File: config.mk
export PLATFORM = ihp-sg13g2
export DESIGN_NAME = bypass_cam_buff
export DESIGN_NICKNAME = d
export VERILOG_FILES = /design/src/rtl/bypass_cam_buff.sv
export SDC_FILE = /design/constraint.sdc
export NUM_CORES = 1
export LEC_CHECK = 0
export ABC_CLOCK_PERIOD_IN_PS = 9500
export BUFFER_PORTS_ARGS = -buffer_cell sg13g2_buf_2
export CAP_MARGIN = 20
export CORE_MARGIN = 24
export CORE_UTILIZATION = 45
export DETAILED_ROUTE_END_ITERATION = 16
export GPL_TIMING_DRIVEN = 0
export PLACE_DENSITY_LB_ADDON = 0.12
export SLEW_MARGIN = 20
export SYNTH_ARGS = -nofsm -noshare
export SYNTH_HDL_FRONTEND = slang
export SYNTH_SLANG_ARGS = --single-unit
File: constraint.sdc
create_clock -name clock -period 9.5 [get_ports clock]
set_input_delay 1.9 -clock clock [delete_from_list [all_inputs] [get_ports clock]]
set_output_delay 1.9 -clock clock [all_outputs]
set_load 0.005 [all_outputs]
File: src/rtl/bypass_cam_buff.sv
// bypass_cam_buff: fully associative write-back bypass buffer.
// Recent write-back results sit in a small CAM and are forwarded to
// NUM_SRC operand ports ahead of the register file. Each source owns a
// slice FSM that decides whether a CAM hit is single-use (scalar access)
// or must persist for the whole slice.
//
// Port protocol: every request is valid-only and there is no ready. A
// source is looked up combinationally in the cycle that I_Src_Valid[k] is
// high. A write-back is accepted at the clock edge of any cycle with
// I_WB_Valid high, and I_Stall does not block it. The buffer never
// back-pressures: when it is full, the victim entry is overwritten.
module bypass_cam_buff #(
    parameter int NUM_SRC    = 3,
    parameter int BUFF_SIZE  = 8,
    parameter int WIDTH_IDX  = 8,
    parameter int WIDTH_DATA = 32
) (
    input  logic                             clock,
    input  logic                             reset,
    input  logic                             I_Stall,
    input  logic                             I_WB_Valid,
    input  logic [WIDTH_IDX-1:0]             I_WB_Index,
    input  logic [WIDTH_DATA-1:0]            I_WB_Data,
    input  logic [WIDTH_IDX-1:0]             I_Slice_Len,
    input  logic [NUM_SRC-1:0]               I_Src_Valid,
    input  logic [NUM_SRC*WIDTH_IDX-1:0]     I_Src_Idx,
    input  logic [NUM_SRC*WIDTH_DATA-1:0]    I_Src_Data,
    output logic [NUM_SRC*WIDTH_DATA-1:0]    O_Src_Data,
    output logic [NUM_SRC-1:0]               O_Hit,
    output logic                             O_Full,
    output logic                             O_Empty,
    output logic [$clog2(BUFF_SIZE+1)-1:0]   O_Num,
    output logic [NUM_SRC-1:0]               O_Slice_Run
);

    localparam int NUM_W = $clog2(BUFF_SIZE + 1);
    localparam int PTR_W = $clog2(BUFF_SIZE);

    typedef enum logic {
        S_IDLE = 1'b0,
        S_RUN  = 1'b1
    } slice_state_t;

    // CAM storage
    logic [BUFF_SIZE-1:0]  ent_valid;
    logic [WIDTH_IDX-1:0]  ent_idx  [BUFF_SIZE];
    logic [WIDTH_DATA-1:0] ent_data [BUFF_SIZE];
    logic [PTR_W-1:0]      victim_ptr;

    // Slice FSMs
    slice_state_t          slice_state     [NUM_SRC];
    slice_state_t          slice_state_nxt [NUM_SRC];
    logic [WIDTH_IDX-1:0]  slice_end       [NUM_SRC];
    logic [WIDTH_IDX-1:0]  slice_end_nxt   [NUM_SRC];

    // Write path
    logic [BUFF_SIZE-1:0]  wb_match;
    logic                  wb_hit;
    logic                  buf_full;
    logic                  evict;
    logic [PTR_W-1:0]      wb_sel;
    logic [PTR_W-1:0]      free_sel;
    logic [PTR_W-1:0]      wr_sel;

    // Lookup path
    logic [WIDTH_IDX-1:0]  src_idx   [NUM_SRC];
    logic [BUFF_SIZE-1:0]  src_match [NUM_SRC];
    logic [WIDTH_DATA-1:0] cam_data  [NUM_SRC];
    logic [NUM_SRC-1:0]    wb_fwd;
    logic [NUM_SRC-1:0]    cam_hit;
    logic [NUM_SRC-1:0]    enter_run;
    logic [BUFF_SIZE-1:0]  consume;

    // Split the packed source index bus into one index per source
    always_comb begin
        for (int k = 0; k < NUM_SRC; k++) begin
            src_idx[k] = I_Src_Idx[k*WIDTH_IDX +: WIDTH_IDX];
        end
    end

    // Pick the write target: in-place match, else lowest free, else victim
    always_comb begin
        wb_match = '0;
        wb_sel   = '0;
        free_sel = '0;
        for (int e = 0; e < BUFF_SIZE; e++) begin
            wb_match[e] = ent_valid[e] && (ent_idx[e] == I_WB_Index);
            if (wb_match[e]) begin
                wb_sel = PTR_W'(e);
            end
        end
        for (int e = BUFF_SIZE - 1; e >= 0; e--) begin
            if (!ent_valid[e]) begin
                free_sel = PTR_W'(e);
            end
        end
        wb_hit   = |wb_match;
        buf_full = &ent_valid;
        evict    = I_WB_Valid && !wb_hit && buf_full;
        if (wb_hit) begin
            wr_sel = wb_sel;
        end else if (!buf_full) begin
            wr_sel = free_sel;
        end else begin
            wr_sel = victim_ptr;
        end
    end

    // Per-source forwarding: write-back beats CAM beats register file
    always_comb begin
        O_Src_Data = '0;
        O_Hit      = '0;
        for (int k = 0; k < NUM_SRC; k++) begin
            wb_fwd[k]   = I_Src_Valid[k] && I_WB_Valid && (I_WB_Index == src_idx[k]);
            cam_data[k] = '0;
            for (int e = 0; e < BUFF_SIZE; e++) begin
                src_match[k][e] = I_Src_Valid[k] && ent_valid[e] && (ent_idx[e] == src_idx[k]);
                if (src_match[k][e]) begin
                    cam_data[k] = cam_data[k] | ent_data[e];
                end
            end
            cam_hit[k] = |src_match[k];
            if (wb_fwd[k]) begin
                O_Src_Data[k*WIDTH_DATA +: WIDTH_DATA] = I_WB_Data;
            end else if (cam_hit[k]) begin
                O_Src_Data[k*WIDTH_DATA +: WIDTH_DATA] = cam_data[k];
            end else if (I_Src_Valid[k]) begin
                O_Src_Data[k*WIDTH_DATA +: WIDTH_DATA] = I_Src_Data[k*WIDTH_DATA +: WIDTH_DATA];
            end
            O_Hit[k] = wb_fwd[k] | cam_hit[k];
        end
    end

    // Slice FSM next state and single-use consumption of CAM hits
    always_comb begin
        consume = '0;
        for (int k = 0; k < NUM_SRC; k++) begin
            slice_state_nxt[k] = slice_state[k];
            slice_end_nxt[k]   = slice_end[k];
            enter_run[k]       = 1'b0;
            if (!I_Stall) begin
                case (slice_state[k])
                    S_IDLE: begin
                        if (I_Src_Valid[k] && (I_Slice_Len != '0)) begin
                            enter_run[k]       = 1'b1;
                            slice_state_nxt[k] = S_RUN;
                            // Wraps modulo 2^WIDTH_IDX by design
                            slice_end_nxt[k]   = src_idx[k] + I_Slice_Len;
                        end
                    end
                    S_RUN: begin
                        if (I_Src_Valid[k] && (src_idx[k] == slice_end[k])) begin
                            slice_state_nxt[k] = S_IDLE;
                        end
                    end
                    default: slice_state_nxt[k] = S_IDLE;
                endcase
            end
            // Only a plain scalar access from an idle source uses an entry up
            if (!I_Stall && (slice_state[k] == S_IDLE) && !enter_run[k] && !wb_fwd[k]) begin
                consume = consume | src_match[k];
            end
        end
    end

    // CAM update: a write to an entry overrides its consumption
    always_ff @(posedge clock or posedge reset) begin
        if (reset) begin
            ent_valid  <= '0;
            victim_ptr <= '0;
            for (int e = 0; e < BUFF_SIZE; e++) begin
                ent_idx[e]  <= '0;
                ent_data[e] <= '0;
            end
        end else begin
            for (int e = 0; e < BUFF_SIZE; e++) begin
                if (I_WB_Valid && (wr_sel == PTR_W'(e))) begin
                    ent_valid[e] <= 1'b1;
                    ent_idx[e]   <= I_WB_Index;
                    ent_data[e]  <= I_WB_Data;
                end else if (consume[e]) begin
                    ent_valid[e] <= 1'b0;
                end
            end
            if (evict) begin
                victim_ptr <= (victim_ptr == PTR_W'(BUFF_SIZE - 1)) ? '0 : victim_ptr + PTR_W'(1);
            end
        end
    end

    // Slice FSM state and end-index registers
    always_ff @(posedge clock or posedge reset) begin
        if (reset) begin
            for (int k = 0; k < NUM_SRC; k++) begin
                slice_state[k] <= S_IDLE;
                slice_end[k]   <= '0;
            end
        end else begin
            for (int k = 0; k < NUM_SRC; k++) begin
                slice_state[k] <= slice_state_nxt[k];
                slice_end[k]   <= slice_end_nxt[k];
            end
        end
    end

    // Occupancy status derived from the valid bits
    always_comb begin
        O_Num = '0;
        for (int e = 0; e < BUFF_SIZE; e++) begin
            O_Num = O_Num + NUM_W'(ent_valid[e]);
        end
        O_Full  = (O_Num == NUM_W'(BUFF_SIZE));
        O_Empty = (O_Num == '0);
    end

    // Debug view of each slice FSM (1 = RUN)
    always_comb begin
        for (int k = 0; k < NUM_SRC; k++) begin
            O_Slice_Run[k] = (slice_state[k] == S_RUN);
        end
    end

endmodule

File: ihp-sg13g2_excerpts/config.mk
# Excerpt of ihp-sg13g2/config.mk
# A value set with ?= is a default, which the design's own settings replace.
export DONT_USE_CELLS += \
sg13g2_lgcp_1 \
sg13g2_sighold \
sg13g2_slgcp_1 \
sg13g2_dfrbp_2
export CORE_MARGIN ?= 17.5
export PLACE_DENSITY ?= 0.65
export MIN_ROUTING_LAYER    ?= Metal2
export MAX_ROUTING_LAYER    ?= Metal5
File: ihp-sg13g2_excerpts/tech.lef
# Excerpt of ihp-sg13g2/lef/sg13g2_tech.lef
LAYER Metal1
  TYPE ROUTING ;
  DIRECTION HORIZONTAL ;
  PITCH 0.42 ;
  WIDTH 0.16 ;
END Metal1
LAYER Metal2
  TYPE ROUTING ;
  DIRECTION VERTICAL ;
  PITCH 0.48 ;
  WIDTH 0.20 ;
END Metal2
LAYER Metal3
  TYPE ROUTING ;
  DIRECTION HORIZONTAL ;
  PITCH 0.42 ;
  WIDTH 0.20 ;
END Metal3
LAYER Metal4
  TYPE ROUTING ;
  DIRECTION VERTICAL ;
  PITCH 0.48 ;
  WIDTH 0.20 ;
END Metal4
LAYER Metal5
  TYPE ROUTING ;
  DIRECTION HORIZONTAL ;
  PITCH 0.42 ;
  WIDTH 0.20 ;
END Metal5
# Excerpt of ihp-sg13g2/lef/sg13g2_stdcell.lef
SITE CoreSite
  CLASS CORE ;
  SIZE 0.48 BY 3.78 ;
END CoreSite
File: ihp-sg13g2_excerpts/setRC.tcl
# Excerpt of ihp-sg13g2/setRC.tcl
# kohm/um and pF/um, for estimates until the routed wires are extracted.
set_layer_rc -layer Metal2 -resistance 2.53519E-03 -capacitance 1.69121E-04
set_layer_rc -layer Metal3 -resistance 1.54329E-03 -capacitance 1.82832E-04
set_layer_rc -layer Metal4 -resistance 6.31424E-04 -capacitance 1.66454E-04
set_layer_rc -layer Metal5 -resistance 6.84051E-04 -capacitance 8.57431E-05
set_wire_rc -signal -resistance 2.07259E-03 -capacitance 1.73072E-04
set_wire_rc -clock -resistance 2.48603E-03 -capacitance 1.44812E-04
File: ihp-sg13g2_excerpts/cells.lib
/* An excerpt, not the whole library; the values are those that the flow read. It holds, for a
   selection of cell families, the type with the most instances after synthesis of the first run.
   Some cells of the worst setup path after layout of the first run are included. Some of that
   path's arcs have their delay table, with only the index points near the path's slews and loads.
   Where several tables fit an arc's edges, the slowest sets its delay; tables that set no delay on
   this path are left out. Everything else is left out. */
/* ihp-sg13g2/lib/sg13g2_stdcell_typ_1p20V_25C.lib */
library (sg13g2_stdcell_typ_1p20V_25C) {
  delay_model : table_lookup;
  capacitive_load_unit (1,pf);
  leakage_power_unit : "1pW";
  time_unit : "1ns";
  voltage_unit : "1V";
  nom_temperature : 25;
  nom_voltage : 1.2;
  operating_conditions (sg13g2_stdcell_typ_1p20V_25C) {
    process : 1;
    temperature : 25;
    voltage : 1.2;
  }
  lu_table_template (TIMING_DELAY_7x7ds1) {
    variable_1 : input_net_transition;
    variable_2 : total_output_net_capacitance;
  }
  cell (sg13g2_a22oi_1) {
    area : 10.8486;
    cell_leakage_power : 138.865;
    pin (Y) {
      direction : "output";
      function : "!((A1*A2)+(B1*B2))";
      timing () {
        related_pin : "A2";
        timing_sense : negative_unate;
        timing_type : combinational;
        when : "(A1 * B1)";
        cell_fall (TIMING_DELAY_7x7ds1) {
          index_1 ("0.3294, 0.6408");
          index_2 ("0.001, 0.0234");
          values ( \
            "0.128457, 0.267354", \
            "0.169431, 0.35269" \
          );
        }
      }
    }
    pin (A1) {
      direction : "input";
      capacitance : 0.00310361;
      rise_capacitance : 0.00308057;
      fall_capacitance : 0.00312665;
    }
    pin (A2) {
      direction : "input";
      capacitance : 0.00309569;
      rise_capacitance : 0.00314706;
      fall_capacitance : 0.00304433;
    }
    pin (B1) {
      direction : "input";
      capacitance : 0.00303787;
      rise_capacitance : 0.00317505;
      fall_capacitance : 0.0029007;
    }
    pin (B2) {
      direction : "input";
      capacitance : 0.00301539;
      rise_capacitance : 0.00307879;
      fall_capacitance : 0.002952;
    }
  }
  cell (sg13g2_and3_2) {
    area : 12.7008;
    pin (X) {
      direction : "output";
      function : "(A*B*C)";
      timing () {
        related_pin : "C";
        timing_sense : positive_unate;
        timing_type : combinational;
        cell_rise (TIMING_DELAY_7x7ds1) {
          index_1 ("0.174, 0.3294, 0.6408");
          index_2 ("0.001, 0.0468, 0.078");
          values ( \
            "0.177916, 0.268346, 0.313975", \
            "0.214039, 0.307874, 0.353932", \
            "0.269278, 0.368721, 0.416187" \
          );
        }
      }
    }
    pin (A) {
      direction : "input";
      capacitance : 0.00255446;
      rise_capacitance : 0.00255073;
      fall_capacitance : 0.00255819;
    }
    pin (B) {
      direction : "input";
      capacitance : 0.00252396;
      rise_capacitance : 0.00257083;
      fall_capacitance : 0.00247709;
    }
    pin (C) {
      direction : "input";
      capacitance : 0.00252784;
      rise_capacitance : 0.00258596;
      fall_capacitance : 0.00246972;
    }
  }
  cell (sg13g2_buf_2) {
    area : 9.072;
    pin (X) {
      direction : "output";
      function : "A";
      timing () {
        related_pin : "A";
        timing_sense : positive_unate;
        timing_type : combinational;
        cell_fall (TIMING_DELAY_7x7ds1) {
          index_1 ("0.0186, 0.0966");
          index_2 ("0.001, 0.0468, 0.078");
          values ( \
            "0.0610477, 0.122568, 0.157706", \
            "0.0973287, 0.160149, 0.195372" \
          );
        }
      }
    }
    pin (A) {
      direction : "input";
      capacitance : 0.00261926;
      rise_capacitance : 0.002663;
      fall_capacitance : 0.00257552;
    }
  }
  cell (sg13g2_buf_8) {
    area : 23.5872;
    pin (X) {
      direction : "output";
      function : "A";
      timing () {
        related_pin : "A";
        timing_sense : positive_unate;
        timing_type : combinational;
        cell_rise (TIMING_DELAY_7x7ds1) {
          index_1 ("0.0186, 0.0966, 0.174");
          index_2 ("0.001, 0.1872");
          values ( \
            "0.0558704, 0.128711", \
            "0.0936785, 0.167695", \
            "0.118276, 0.194256" \
          );
        }
      }
    }
    pin (A) {
      direction : "input";
      capacitance : 0.00856578;
      rise_capacitance : 0.00870885;
      fall_capacitance : 0.00842272;
    }
  }
  cell (sg13g2_dfrbpq_1) {
    area : 48.9888;
    cell_leakage_power : 510.516;
    pin (Q) {
      direction : "output";
      function : "IQ";
    }
    pin (CLK) {
      direction : "input";
      capacitance : 0.00276968;
      rise_capacitance : 0.00296935;
      fall_capacitance : 0.00253673;
    }
    pin (D) {
      direction : "input";
      capacitance : 0.00141962;
      rise_capacitance : 0.00140953;
      fall_capacitance : 0.00142972;
    }
    pin (RESET_B) {
      direction : "input";
      capacitance : 0.00508666;
      rise_capacitance : 0.00509659;
      fall_capacitance : 0.00507838;
    }
    ff (IQ,IQN) {
      clear : "RESET_B'";
      clocked_on : "CLK";
      next_state : "D";
    }
  }
  cell (sg13g2_mux2_1) {
    area : 18.144;
    cell_leakage_power : 246.339;
    pin (X) {
      direction : "output";
      function : "(!S*A0)+(S*A1)";
    }
    pin (A0) {
      direction : "input";
      capacitance : 0.00278055;
      rise_capacitance : 0.00282301;
      fall_capacitance : 0.00273808;
    }
    pin (A1) {
      direction : "input";
      capacitance : 0.00288461;
      rise_capacitance : 0.0029269;
      fall_capacitance : 0.00284232;
    }
    pin (S) {
      direction : "input";
      capacitance : 0.00505031;
      rise_capacitance : 0.00509659;
      fall_capacitance : 0.00500403;
    }
  }
  cell (sg13g2_nor4_1) {
    area : 10.8864;
    pin (Y) {
      direction : "output";
      function : "!(A+B+C+D)";
      timing () {
        related_pin : "D";
        timing_sense : negative_unate;
        timing_type : combinational;
        cell_rise (TIMING_DELAY_7x7ds1) {
          index_1 ("0.0186, 0.0966, 0.174");
          index_2 ("0.001, 0.0234");
          values ( \
            "0.0712824, 0.340684", \
            "0.0957404, 0.36616", \
            "0.114737, 0.393262" \
          );
        }
      }
    }
    pin (A) {
      direction : "input";
      capacitance : 0.00298675;
      rise_capacitance : 0.0029524;
      fall_capacitance : 0.00302109;
    }
    pin (B) {
      direction : "input";
      capacitance : 0.003003;
      rise_capacitance : 0.00299387;
      fall_capacitance : 0.00301212;
    }
    pin (C) {
      direction : "input";
      capacitance : 0.00297233;
      rise_capacitance : 0.00298617;
      fall_capacitance : 0.00295848;
    }
    pin (D) {
      direction : "input";
      capacitance : 0.00283259;
      rise_capacitance : 0.00292446;
      fall_capacitance : 0.00274073;
    }
  }
  cell (sg13g2_xor2_1) {
    area : 14.5152;
    pin (X) {
      direction : "output";
      function : "(A^B)";
      timing () {
        related_pin : "A";
        timing_sense : non_unate;
        timing_type : combinational;
        cell_fall (TIMING_DELAY_7x7ds1) {
          index_1 ("0.3294, 0.6408, 1.263");
          index_2 ("0.001, 0.0234");
          values ( \
            "0.118799, 0.262004", \
            "0.154681, 0.345618", \
            "0.201595, 0.469382" \
          );
        }
      }
    }
    pin (A) {
      direction : "input";
      capacitance : 0.00574527;
      rise_capacitance : 0.00581365;
      fall_capacitance : 0.00567688;
    }
    pin (B) {
      direction : "input";
      capacitance : 0.00513561;
      rise_capacitance : 0.00521677;
      fall_capacitance : 0.00505445;
    }
  }
}
### The excerpt's cells in the synthesized netlist of the first run

Cells by type
* dfrbpq_1: count 358, area 17538.0 µm²
* mux2_1: count 353, area 6404.8 µm²
* a22oi_1: count 337, area 3656.0 µm²
* buf_2: count 129, area 1170.3 µm²
* xor2_1: count 75, area 1088.6 µm²
* buf_8: count 40, area 943.5 µm²
* nor4_1: count 19, area 206.8 µm²
* and3_2: count 8, area 101.6 µm²
* other types (28): count 1349, area 14898.0 µm²
* total: count 2668, area 46007.7 µm²

### Cell delays on the worst setup path of the routed design of the first run

With extracted wires. A load is pins plus wire; the timer also models wire resistance, so a delay can differ from the table's value at that load.

* path type: input -> output
* input arrival: 1.9000 ns

Arc by arc
* buf_8: arc A to X, edge in and out rise to rise, input wire delay 0.0002 ns, input slew 0.0003 ns, fanout 3, output load 0.0447 pF, arc delay 0.0633 ns
* buf_1: arc A to X, edge in and out rise to rise, input wire delay 0.0004 ns, input slew 0.0335 ns, fanout 8, output load 0.0881 pF, arc delay 0.3009 ns
* buf_2: arc A to X, edge in and out rise to rise, input wire delay 0.0012 ns, input slew 0.3610 ns, fanout 3, output load 0.0250 pF, arc delay 0.1982 ns
* buf_1: arc A to X, edge in and out rise to rise, input wire delay 0.0001 ns, input slew 0.0696 ns, fanout 8, output load 0.0856 pF, arc delay 0.3079 ns
* xor2_1: arc A to X, edge in and out rise to fall, input wire delay 0.0058 ns, input slew 0.3516 ns, fanout 1, output load 0.0066 pF, arc delay 0.1579 ns
* nor4_1: arc D to Y, edge in and out fall to rise, input wire delay 0.0001 ns, input slew 0.0960 ns, fanout 2, output load 0.0088 pF, arc delay 0.1902 ns
* and3_2: arc C to X, edge in and out rise to rise, input wire delay 0.0002 ns, input slew 0.2053 ns, fanout 1, output load 0.0133 pF, arc delay 0.2095 ns
* buf_4: arc A to X, edge in and out rise to rise, input wire delay 0.0003 ns, input slew 0.0545 ns, fanout 3, output load 0.0330 pF, arc delay 0.1162 ns
* buf_1: arc A to X, edge in and out rise to rise, input wire delay 0.0004 ns, input slew 0.0490 ns, fanout 8, output load 0.0945 pF, arc delay 0.3228 ns
* buf_2: arc A to X, edge in and out rise to rise, input wire delay 0.0062 ns, input slew 0.3859 ns, fanout 3, output load 0.0430 pF, arc delay 0.2324 ns
* buf_1: arc A to X, edge in and out rise to rise, input wire delay 0.0013 ns, input slew 0.1038 ns, fanout 8, output load 0.0979 pF, arc delay 0.3559 ns
* buf_2: arc A to X, edge in and out rise to rise, input wire delay 0.0004 ns, input slew 0.4008 ns, fanout 3, output load 0.0489 pF, arc delay 0.2453 ns
* buf_1: arc A to X, edge in and out rise to rise, input wire delay 0.0003 ns, input slew 0.1101 ns, fanout 8, output load 0.1083 pF, arc delay 0.3878 ns
* a22oi_1: arc A2 to Y, edge in and out rise to fall, input wire delay 0.0032 ns, input slew 0.4425 ns, fanout 1, output load 0.0194 pF, arc delay 0.2702 ns
* a21o_1: arc B1 to X, edge in and out fall to fall, input wire delay 0.0005 ns, input slew 0.1892 ns, fanout 1, output load 0.0036 pF, arc delay 0.1571 ns
* buf_2: arc A to X, edge in and out fall to fall, input wire delay 0.0000 ns, input slew 0.0325 ns, fanout 1, output load 0.0096 pF, arc delay 0.0790 ns

* data arrival time: 5.5154 ns
* required time: 7.6000 ns
* setup slack: 2.0846 ns

==> results.json, run 1 <==
{
  "grt_pass1_wl_um": 247000,
  "boundaryPins": 283,
  "r2r_start": "ent_valid[1]",
  "final_util_pct": 52.7,
  "grt_max_degree": 9,
  "cp-startpoint": "I_WB_Index[4]",
  "ys_seq_area_share_pct": 38.1,
  "muxShareOfSynthArea_pct": 13.9,
  "hold_viol": 0,
  "place_congestion": 0.582,
  "cts.path.max_buffers": 3,
  "grtUsagemetal3_pct": 28.4,
  "rsz0062_at_grt": "no",
  "drc": 0,
  "cts_root_buffer": "buf_16",
  "drive_gt1_share_pct": 17.3,
  "grt_pass1_vias": 25000,
  "synth_ff_type": "dfrbpq_1",
  "routedWlPerCell_um": 56.8,
  "tap_cells": 0,
  "n_antenna_cell": 0,
  "die_x_um": 368,
  "die_h_um": 368,
  "leakage_uw": 3.35,
  "setup_viol": 0,
  "grt-ovfl-total": 0,
  "dieArea_um2": 135000,
  "netlist_area_um2": 46000,
  "cts_sinks": 358,
  "cts_buffers": 54,
  "yosysTopAreaCell": "dfrbpq_1",
  "grt-busiest-layer": "Metal2",
  "critPathCapture": "O_Src_Data[74]",
  "synth_most_common_cell": "dfrbpq_1",
  "worstPathMaxFanout": 8,
  "reg2reg_to": "ent_data[229]",
  "syn_inst": 2668,
  "rows": 83,
  "cts_tree": "built",
  "powerDensity_nw_per_um2": 142,
  "syn_nets": 2843,
  "dp_slack_ns": 2.23,
  "antenna_found_initial": 1,
  "area_growth_pct": 14.8,
  "clk_pin_slew_ns": 0.03,
  "slew_violations": 0,
  "synth_cell_types": 36,
  "min_period_ns": 7.42,
  "drt-vias-per-instance": 8.10,
  "cap_violations": 0,
  "synth_compound_area_share_pct": 14.0,
  "synth_xor_area_share_pct": 11.1,
  "core_area_um2": 100000,
  "netlist_top_cells_count": "dfrbpq_1 (358), mux2_1 (353), a22oi_1 (337)",
  "clock_skew_ns": 0.0103,
  "use_metal2_pct": 35.1,
  "hold_class": "reg2reg",
  "initial_core_util_pct": 45.9,
  "cp-end-kind": "primary output",
  "final_net_count": 3422,
  "synth_area_leaders": "dfrbpq_1 (38%), mux2_1 (14%), xnor2_1 (8.7%), a22oi_1 (7.9%), nand2_1 (2.6%)",
  "critical_path_class": "in2out",
  "drtIter0Drc": 3304,
  "power.ir.vdd_worst_mv": 6.16,
  "drv_fanout": 0,
  "cts_resized": 0,
  "metal4_usage_pct": 4.32,
  "reg2reg_depth": 13,
  "portBuffers": 238,
  "clock_latency_ns": 0.29,
  "grtUsageTotal_pct": 17.1,
  "synthSimpleGateAreaFrac_pct": 12.2,
  "ys_ff_latch": 358,
  "max_freq_mhz": 135,
  "cts_setup_buffers": 0,
  "worst_pin_slew_ns": 0.512,
  "synth_comb_area_leader": "compound AO/OA/AOI/OAI gates",
  "r2r_setup_slack_ns": 6.77,
  "crit_path_start_kind": "input pin",
  "vias": 26300,
  "ctsHoldBuffers": 0,
  "outcome": "completed",
  "yosys_warnings": 1,
  "slew_headroom_pct": 79.6,
  "fin_ws_ns": 2.08,
  "fin_crit_sh_pct": 78.1,
  "worstPathRequired_ns": 7.60,
  "hpwlAfterDp_um": 144000,
  "netlist.area_leader.share_pct": 38.1,
  "avgSynthCellArea_um2": 17.2,
  "drt_pass1_iterations": 6,
  "wl_um": 185000,
  "htreeDepth": 3,
  "antenna_left": 0,
  "cp.arrival_ns": 5.52
}
-- routing by layer --
metal,vias up,wire length [um],share of wire [%]
Metal1,11100,-,-
Metal2,12400,71700,39
Metal3,2402,83400,45
Metal4,417,23300,13
Metal5,-,6180,3.3
-- critical path: stages --
cell     delay [ns]
buf_8          0.06
buf_1          0.30
buf_2          0.20
buf_1          0.31
xor2_1         0.16
nor4_1         0.19
and3_2         0.21
buf_4          0.12
buf_1          0.32
buf_2          0.23
buf_1          0.36
buf_2          0.25
buf_1          0.39
a22oi_1        0.27
a21o_1         0.16
buf_2          0.08
-- area by class of cell --
cell class / count / area, um2
fill: 5593 / 47500
multi-input combinational: 1899 / 23600
sequential: 358 / 17500
buffer: 366 / 4640
timing repair buffer: 523 / 4230
clock buffer: 57 / 2590
inverter: 45 / 247
clock inverter: 1 / 7.26
-- cell families after synthesis --
logic type | count (synthesis)
compound gates | 600
xor+xnor | 351
buf+inv | 411
flops | 358
mux | 353
simple gates | 595
-- sequential cells by signal, indices dropped and copies added (netlist names) --
register     cells
O_Slice_Run      3
ent_data       256
ent_idx         64
ent_valid        8
slice_end       24
victim_ptr       3
-- power breakdown --
part           internal, uW  switching (uW)
Clock                   873             495
Sequential             3090             459
Combinational          1410            1160
-- cells in the final DEF, fill, tap and decap left out, drive strengths merged, types with 49 or more instances in the layout --
master,n
a21o,50
a21oi,73
a22oi,337
buf,946
dfrbpq,358
mux2,353
nand2,169
nand3,75
nand4,106
nor2,49
o21ai,99
xnor2,276
xor2,75
-- how the worst min path moves through the flow --
stage,start,end,slack (ns),depth (start not counted)
floorplan,victim_ptr[2],victim_ptr[2],0.26,1
global placement,victim_ptr[2],victim_ptr[2],0.28,1
detailed placement,victim_ptr[2],victim_ptr[2],0.28,1
CTS,victim_ptr[2],victim_ptr[2],0.29,1
global route,victim_ptr[2],victim_ptr[2],0.30,1
finish,victim_ptr[2],victim_ptr[2],0.29,1
-- metrics by stage --
step           hold WS [ns]  instance area (um2)  cells  power, uW  TNS, ns
5_1_grt               0.299                52800   3249       7690        0
2_1_floorplan         0.261                46000   2668       5320        0
3_3_place_gp          0.276                48200   2906       5940  -422.52
3_5_place_dp          0.281                50200   3191       6030        0
6_report              0.286                52800   3249       7490        0
4_1_cts               0.290                52800   3249       7380        0
Power figures use the tool's default switching activity.
==> run 2: changes to the inputs <==
Settings changed: ABC_CLOCK_PERIOD_IN_PS 9500 to 6300.
Clock period 9.5 ns to 6.3 ns, I/O delays scaled along.
==> run 2 against run 1 <==
  * Die area unchanged
  * Via count fell by 1.0%
  * Clock power up 51%
  * Clock skew rose by 0.0032 ns
  * Hold slack got worse by 0.0097 ns
  * Setup slack got worse by 1.9 ns
  * Sequential share of layout area about the same
  * Final area barely moved
  * Register-to-register slack got worse by 3.1 ns
  * Flip-flop and latch count unchanged
  * Cell count hardly changed
==> results.json, run 2 (synthesis gave the netlist of run 1 again) <==
{
  "outcome": "completed",
  "wl_metal3_um": 83600,
  "antenna_found_initial": 0,
  "grtUsageTotal_pct": 17.1,
  "portBuffers": 238,
  "die_h_um": 368,
  "min_period_ns": 6.14,
  "slew_violations": 0,
  "mostFrequentLayoutCell": "buf_1",
  "hold_viol": 0,
  "clk_pin_slew_ns": 0.03,
  "metal4_length_um": 22700,
  "reg.largest.list": "ent_data (256), ent_idx (64), slice_end (24)",
  "wl_um": 184000,
  "htreeDepth": 3,
  "cts_tree": "built",
  "finalSetupTns_ns": 0,
  "critPathSlowestCell": "buf_1",
  "cts_root_buffer": "buf_16",
  "cts_sinks": 358,
  "nFillCells": 5592,
  "crit_path_start_kind": "input pin",
  "drv_fanout": 0,
  "area_growth_pct": 14.8,
  "grt_pass1_vias": 25100,
  "worstPathMaxFanout": 8,
  "drive_gt1_share_pct": 17.4,
  "largest_reg_flops": 256,
  "antenna_left": 0,
  "path_cells": "buf_8, buf_1, buf_2, buf_1, xor2_1, nor4_1, and3_2, buf_4, buf_1, buf_2, buf_1, buf_2, buf_1, a21oi_1, nand4_1, o21ai_1, nand2_1, buf_2",
  "rows": 83,
  "setup_viol": 0,
  "critical_path_class": "in2out",
  "n_antenna_cell": 0,
  "core_area_um2": 100000,
  "hold_class": "reg2reg",
  "max_freq_mhz": 163,
  "cts.path.max_buffers": 3,
  "cts_resized": 0,
  "drt-vias-per-instance": 8.01,
  "powerDensity_nw_per_um2": 213,
  "slowest_delay_ns": 0.41,
  "vias": 26000,
  "power_uw": 11300,
  "drc": 0,
  "dieArea_um2": 135000,
  "routedWlPerCell_um": 56.6,
  "power.ir.vdd_worst_mv": 4.88,
  "drtIter0Drc": 2827,
  "grt_pass1_wl_um": 246000,
  "grt-ovfl-total": 0,
  "final_net_count": 3421,
  "ctsHoldBuffers": 0,
  "cap_violations": 0,
  "final_cell_mix": "buf_1 (411), buf_2 (367), dfrbpq_1 (358)",
  "place_congestion": 0.586,
  "leakage_uw": 3.34,
  "cts_setup_buffers": 0,
  "rsz0062_at_grt": "no",
  "fin_crit_sh_pct": 97.5,
  "cp-end-kind": "primary output",
  "die_x_um": 368,
  "initial_core_util_pct": 45.9,
  "drt_pass1_iterations": 5,
  "clock_latency_ns": 0.29,
  "worst_pin_slew_ns": 0.516,
  "wirelength_metal2_um": 71000,
  "tap_cells": 0,
  "cts_buffers": 54,
  "regMostFlops": "ent_data",
  "cp.arrival_ns": 4.88,
  "worstPathRequired_ns": 5.04,
  "crit_top_cell": "buf_1",
  "grt_max_degree": 9,
  "slew_headroom_pct": 79.4,
  "boundaryPins": 283,
  "hpwlAfterDp_um": 144000,
  "clock_skew_ns": 0.0135
}
## run 2: cell type report
| type | count | area (um2) | area share (%) |
|---|---|---|---|
| flip-flops and latches | 358 | 17500 | 33.2 |
| repair buffers | 522 | 4220 | 7.99 |
| inverters | 45 | 249 | 0.470 |
| plain buffers | 366 | 4640 | 8.78 |
| clock buffers | 57 | 2590 | 4.89 |
| multi-input cells | 1899 | 23600 | 44.7 |
| clock inverters | 1 | 7.26 | 0.0137 |
## run 2: stage by stage
stage	setup WS, ns	util (%)	cell area (um2)	cells	hold WS (ns)
floorplan	1.79	-	46000	2668	0.261
global placement	0.208	48.0	48200	2906	0.275
detailed placement	0.368	50.1	50200	3190	0.271
CTS	0.347	52.7	52800	3248	0.279
global route	0.137	52.7	52800	3248	0.305
finish	0.156	52.7	52800	3248	0.276
## run 2: metal layers
layer   GRT usage (%)  part of all wire (%)  vias up
Metal5           1.36                   3.5        -
Metal4           4.36                    12      434
Metal3           28.6                    45     2346
Metal2           34.7                    39    12200
Metal1              -                     -    11100
## run 2: path summary, 6_finish.rpt
path	start	slack [ns]	to	cells past startpoint
worst max-delay path	I_WB_Index[7]	0.16	O_Src_Data[82]	18
worst min-delay path	victim_ptr[2]	0.28	victim_ptr[2]	1
worst max register to register	ent_valid[1]	3.63	ent_data[111]	13
worst min register to register	victim_ptr[2]	0.28	victim_ptr[2]	1
max in group asynchronous	reset	3.78	ent_valid[3]	6
min in group asynchronous	reset	1.57	ent_idx[37]	3
## run 2: report_power, final
part	total [uW]	internal, uW	switching, uW
Sequential	5340	4660	682
Combinational	3860	2120	1740
Clock	2070	1320	750
## run 2: worst max-delay path: cells and delay by family
kind / cells / cell delay (ns)
buffers and inverters: 11 / 2.65
and+or+nand+nor: 4 / 0.55
AOI/OAI and AO/OA: 2 / 0.27
xor gates and xnor gates: 1 / 0.14
==> run 3: changes to the inputs <==
Settings changed: BUFFER_PORTS_ARGS -buffer_cell sg13g2_buf_2 to not set, DONT_BUFFER_PORTS set to 1.
==> run 3 against run 2 <==
  * Global-route usage barely moved
  * Flip-flop and latch count stayed put
  * Final area fell by 4.1%
  * Sequential power about the same
  * Fmax down 0.72%
  * Largest cell class unchanged
==> results.json, run 3 (synthesis gave the netlist of run 1 again) <==
{
  "clock_latency_ns": 0.30,
  "r2r_setup_slack_ns": 3.59,
  "swShare_pct": 28.5,
  "fin_ws_ns": 0.111,
  "vias": 25400,
  "hold_depth": 1,
  "postPlaceCellArea_um2": 48100,
  "multi_input_area_um2": 23600,
  "regMostFlops": "ent_data",
  "htreeDepth": 3,
  "crit_top_cell": "buf_1",
  "antenna_left": 0,
  "cp.arrival_ns": 4.93,
  "powerDensity_nw_per_um2": 221,
  "cap_violations": 0,
  "dieArea_um2": 135000,
  "setup_viol": 0,
  "cts_resized": 0,
  "cts_tree": "built",
  "hpwlAfterDp_um": 144000,
  "mostFrequentLayoutCell": "buf_1",
  "reg.largest.list": "ent_data (256), ent_idx (64), slice_end (24)",
  "core_area_um2": 100000,
  "final_net_count": 3183,
  "min_period_ns": 6.19,
  "tap_cells": 0,
  "slowest_delay_ns": 0.40,
  "holdPathEnd": "victim_ptr[2]",
  "wl_um": 185000,
  "cts_root_buffer": "buf_16",
  "drive_gt1_share_pct": 10.8,
  "p_sw_uw": 3200,
  "cts_sinks": 358,
  "clock_skew_ns": 0.0109,
  "worst_pin_slew_ns": 0.525,
  "rows": 83,
  "clk_pin_slew_ns": 0.03,
  "worstPathRequired_ns": 5.04,
  "max_freq_mhz": 162,
  "register_area_um2": 17500,
  "hold_class": "reg2reg",
  "pwr-share-seq_pct": 47.7,
  "worstHoldStart": "victim_ptr[2]",
  "outcome": "completed",
  "p_int_uw": 8020,
  "worstPathMaxFanout": 8,
  "finalInstanceArea_um2": 50700,
  "grt-ovfl-total": 0,
  "leakage_uw": 3.48,
  "stdcell_count": 3011,
  "antenna_found_initial": 0,
  "boundaryPins": 283,
  "clkPwrFrac_pct": 18.5,
  "die_h_um": 368,
  "cts_buffers": 54,
  "p_comb_share_pct": 33.7,
  "slew_violations": 0,
  "drt_pass1_iterations": 8,
  "cts.path.max_buffers": 3,
  "critPathSlowestCell": "buf_1",
  "reg2reg_to": "ent_data[183]",
  "grt_pass1_wl_um": 246000,
  "r2r_start": "ent_valid[6]",
  "path_cells": "buf_8, buf_1, buf_2, buf_1, xor2_1, nor4_1, and3_2, buf_4, buf_1, buf_2, buf_1, buf_2, buf_1, a22oi_1, a21o_1",
  "drtIter0Drc": 3060,
  "hold_viol": 0,
  "final_cell_mix": "buf_1 (411), dfrbpq_1 (358), mux2_1 (353)",
  "drv_fanout": 0,
  "drt-vias-per-instance": 8.44,
  "finalSetupTns_ns": 0,
  "cp_num_buf_inv": 10,
  "grt_pass1_vias": 24100,
  "nFillCells": 5570,
  "crit_path_start_kind": "input pin",
  "critical_path_class": "in2out",
  "initial_core_util_pct": 45.9,
  "crit_family": "buffers and inverters",
  "area_growth_pct": 10.1,
  "grtUsageTotal_pct": 17.1,
  "cts_setup_buffers": 0,
  "placedCellCount": 2951,
  "cp-end-kind": "primary output",
  "largest_reg_flops": 256,
  "dp_slack_ns": 0.310,
  "drc": 0,
  "slew_headroom_pct": 79.1,
  "grt_max_degree": 11,
  "ctsHoldBuffers": 0,
  "reg2reg_depth": 13,
  "fin_crit_sh_pct": 98.2,
  "die_x_um": 368,
  "power.ir.vdd_worst_mv": 5.16,
  "routedWlPerCell_um": 61.3,
  "power_uw": 11200,
  "portBuffers": 0,
  "rsz0062_at_grt": "no",
  "place_congestion": 0.601
}
==> run 3: changes by cell type in the layout (fill, tap and decap cells not counted), sizes merged <==
cell	previous run	this run
antennanp	0	1
buf	945	707
==> run 3: worst max path at each step <==
stage | from | endpoint | slack (ns) | cells after the start
after global routing | I_WB_Index[7] | O_Src_Data[74] | 0.13 | 15
after detailed placement | I_WB_Index[7] | O_Src_Data[74] | 0.31 | 15
after global placement | reset | ent_data[71] | 0.27 | 1
final | I_WB_Index[7] | O_Src_Data[74] | 0.11 | 15
after floorplan | reset | O_Slice_Run[0] | 1.79 | 1
after CTS | I_WB_Index[7] | O_Src_Data[74] | 0.32 | 15
==> run 3: per-layer routing <==
metal	global-route usage (%)	routed length (um)
Metal5	0.629	4110
Metal2	35.7	73200
Metal3	29.3	86200
Metal4	3.48	21100
==> run 3: area by class of cell <==
class | count | share of cell area [%]
Multi-Input combinational cell | 1899 | 46.6
Clock buffer | 57 | 5.10
Sequential cell | 358 | 34.6
Clock inverter | 1 | 0.0143
Inverter | 45 | 0.490
Timing Repair Buffer | 284 | 4.07
Buffer | 366 | 9.15
Antenna cell | 1 | 0.0107
==> run 3: power by group through the flow <==
stage	combinational [uW]	clock, uW	sequential [uW]
4_1_cts	3720	2040	5300
2_1_floorplan	2860	0	5120
6_report	3790	2080	5360
5_1_grt	3970	2120	5410
3_3_place_gp	3460	0	5350
3_5_place_dp	3700	0	5320
==> run 3: metrics by stage <==
stage	util, %	hold slack [ns]
floorplan	-	0.261
global placement	45.9	0.276
detailed placement	47.9	0.274
CTS	50.5	0.281
global route	50.5	0.291
finish	50.5	0.280
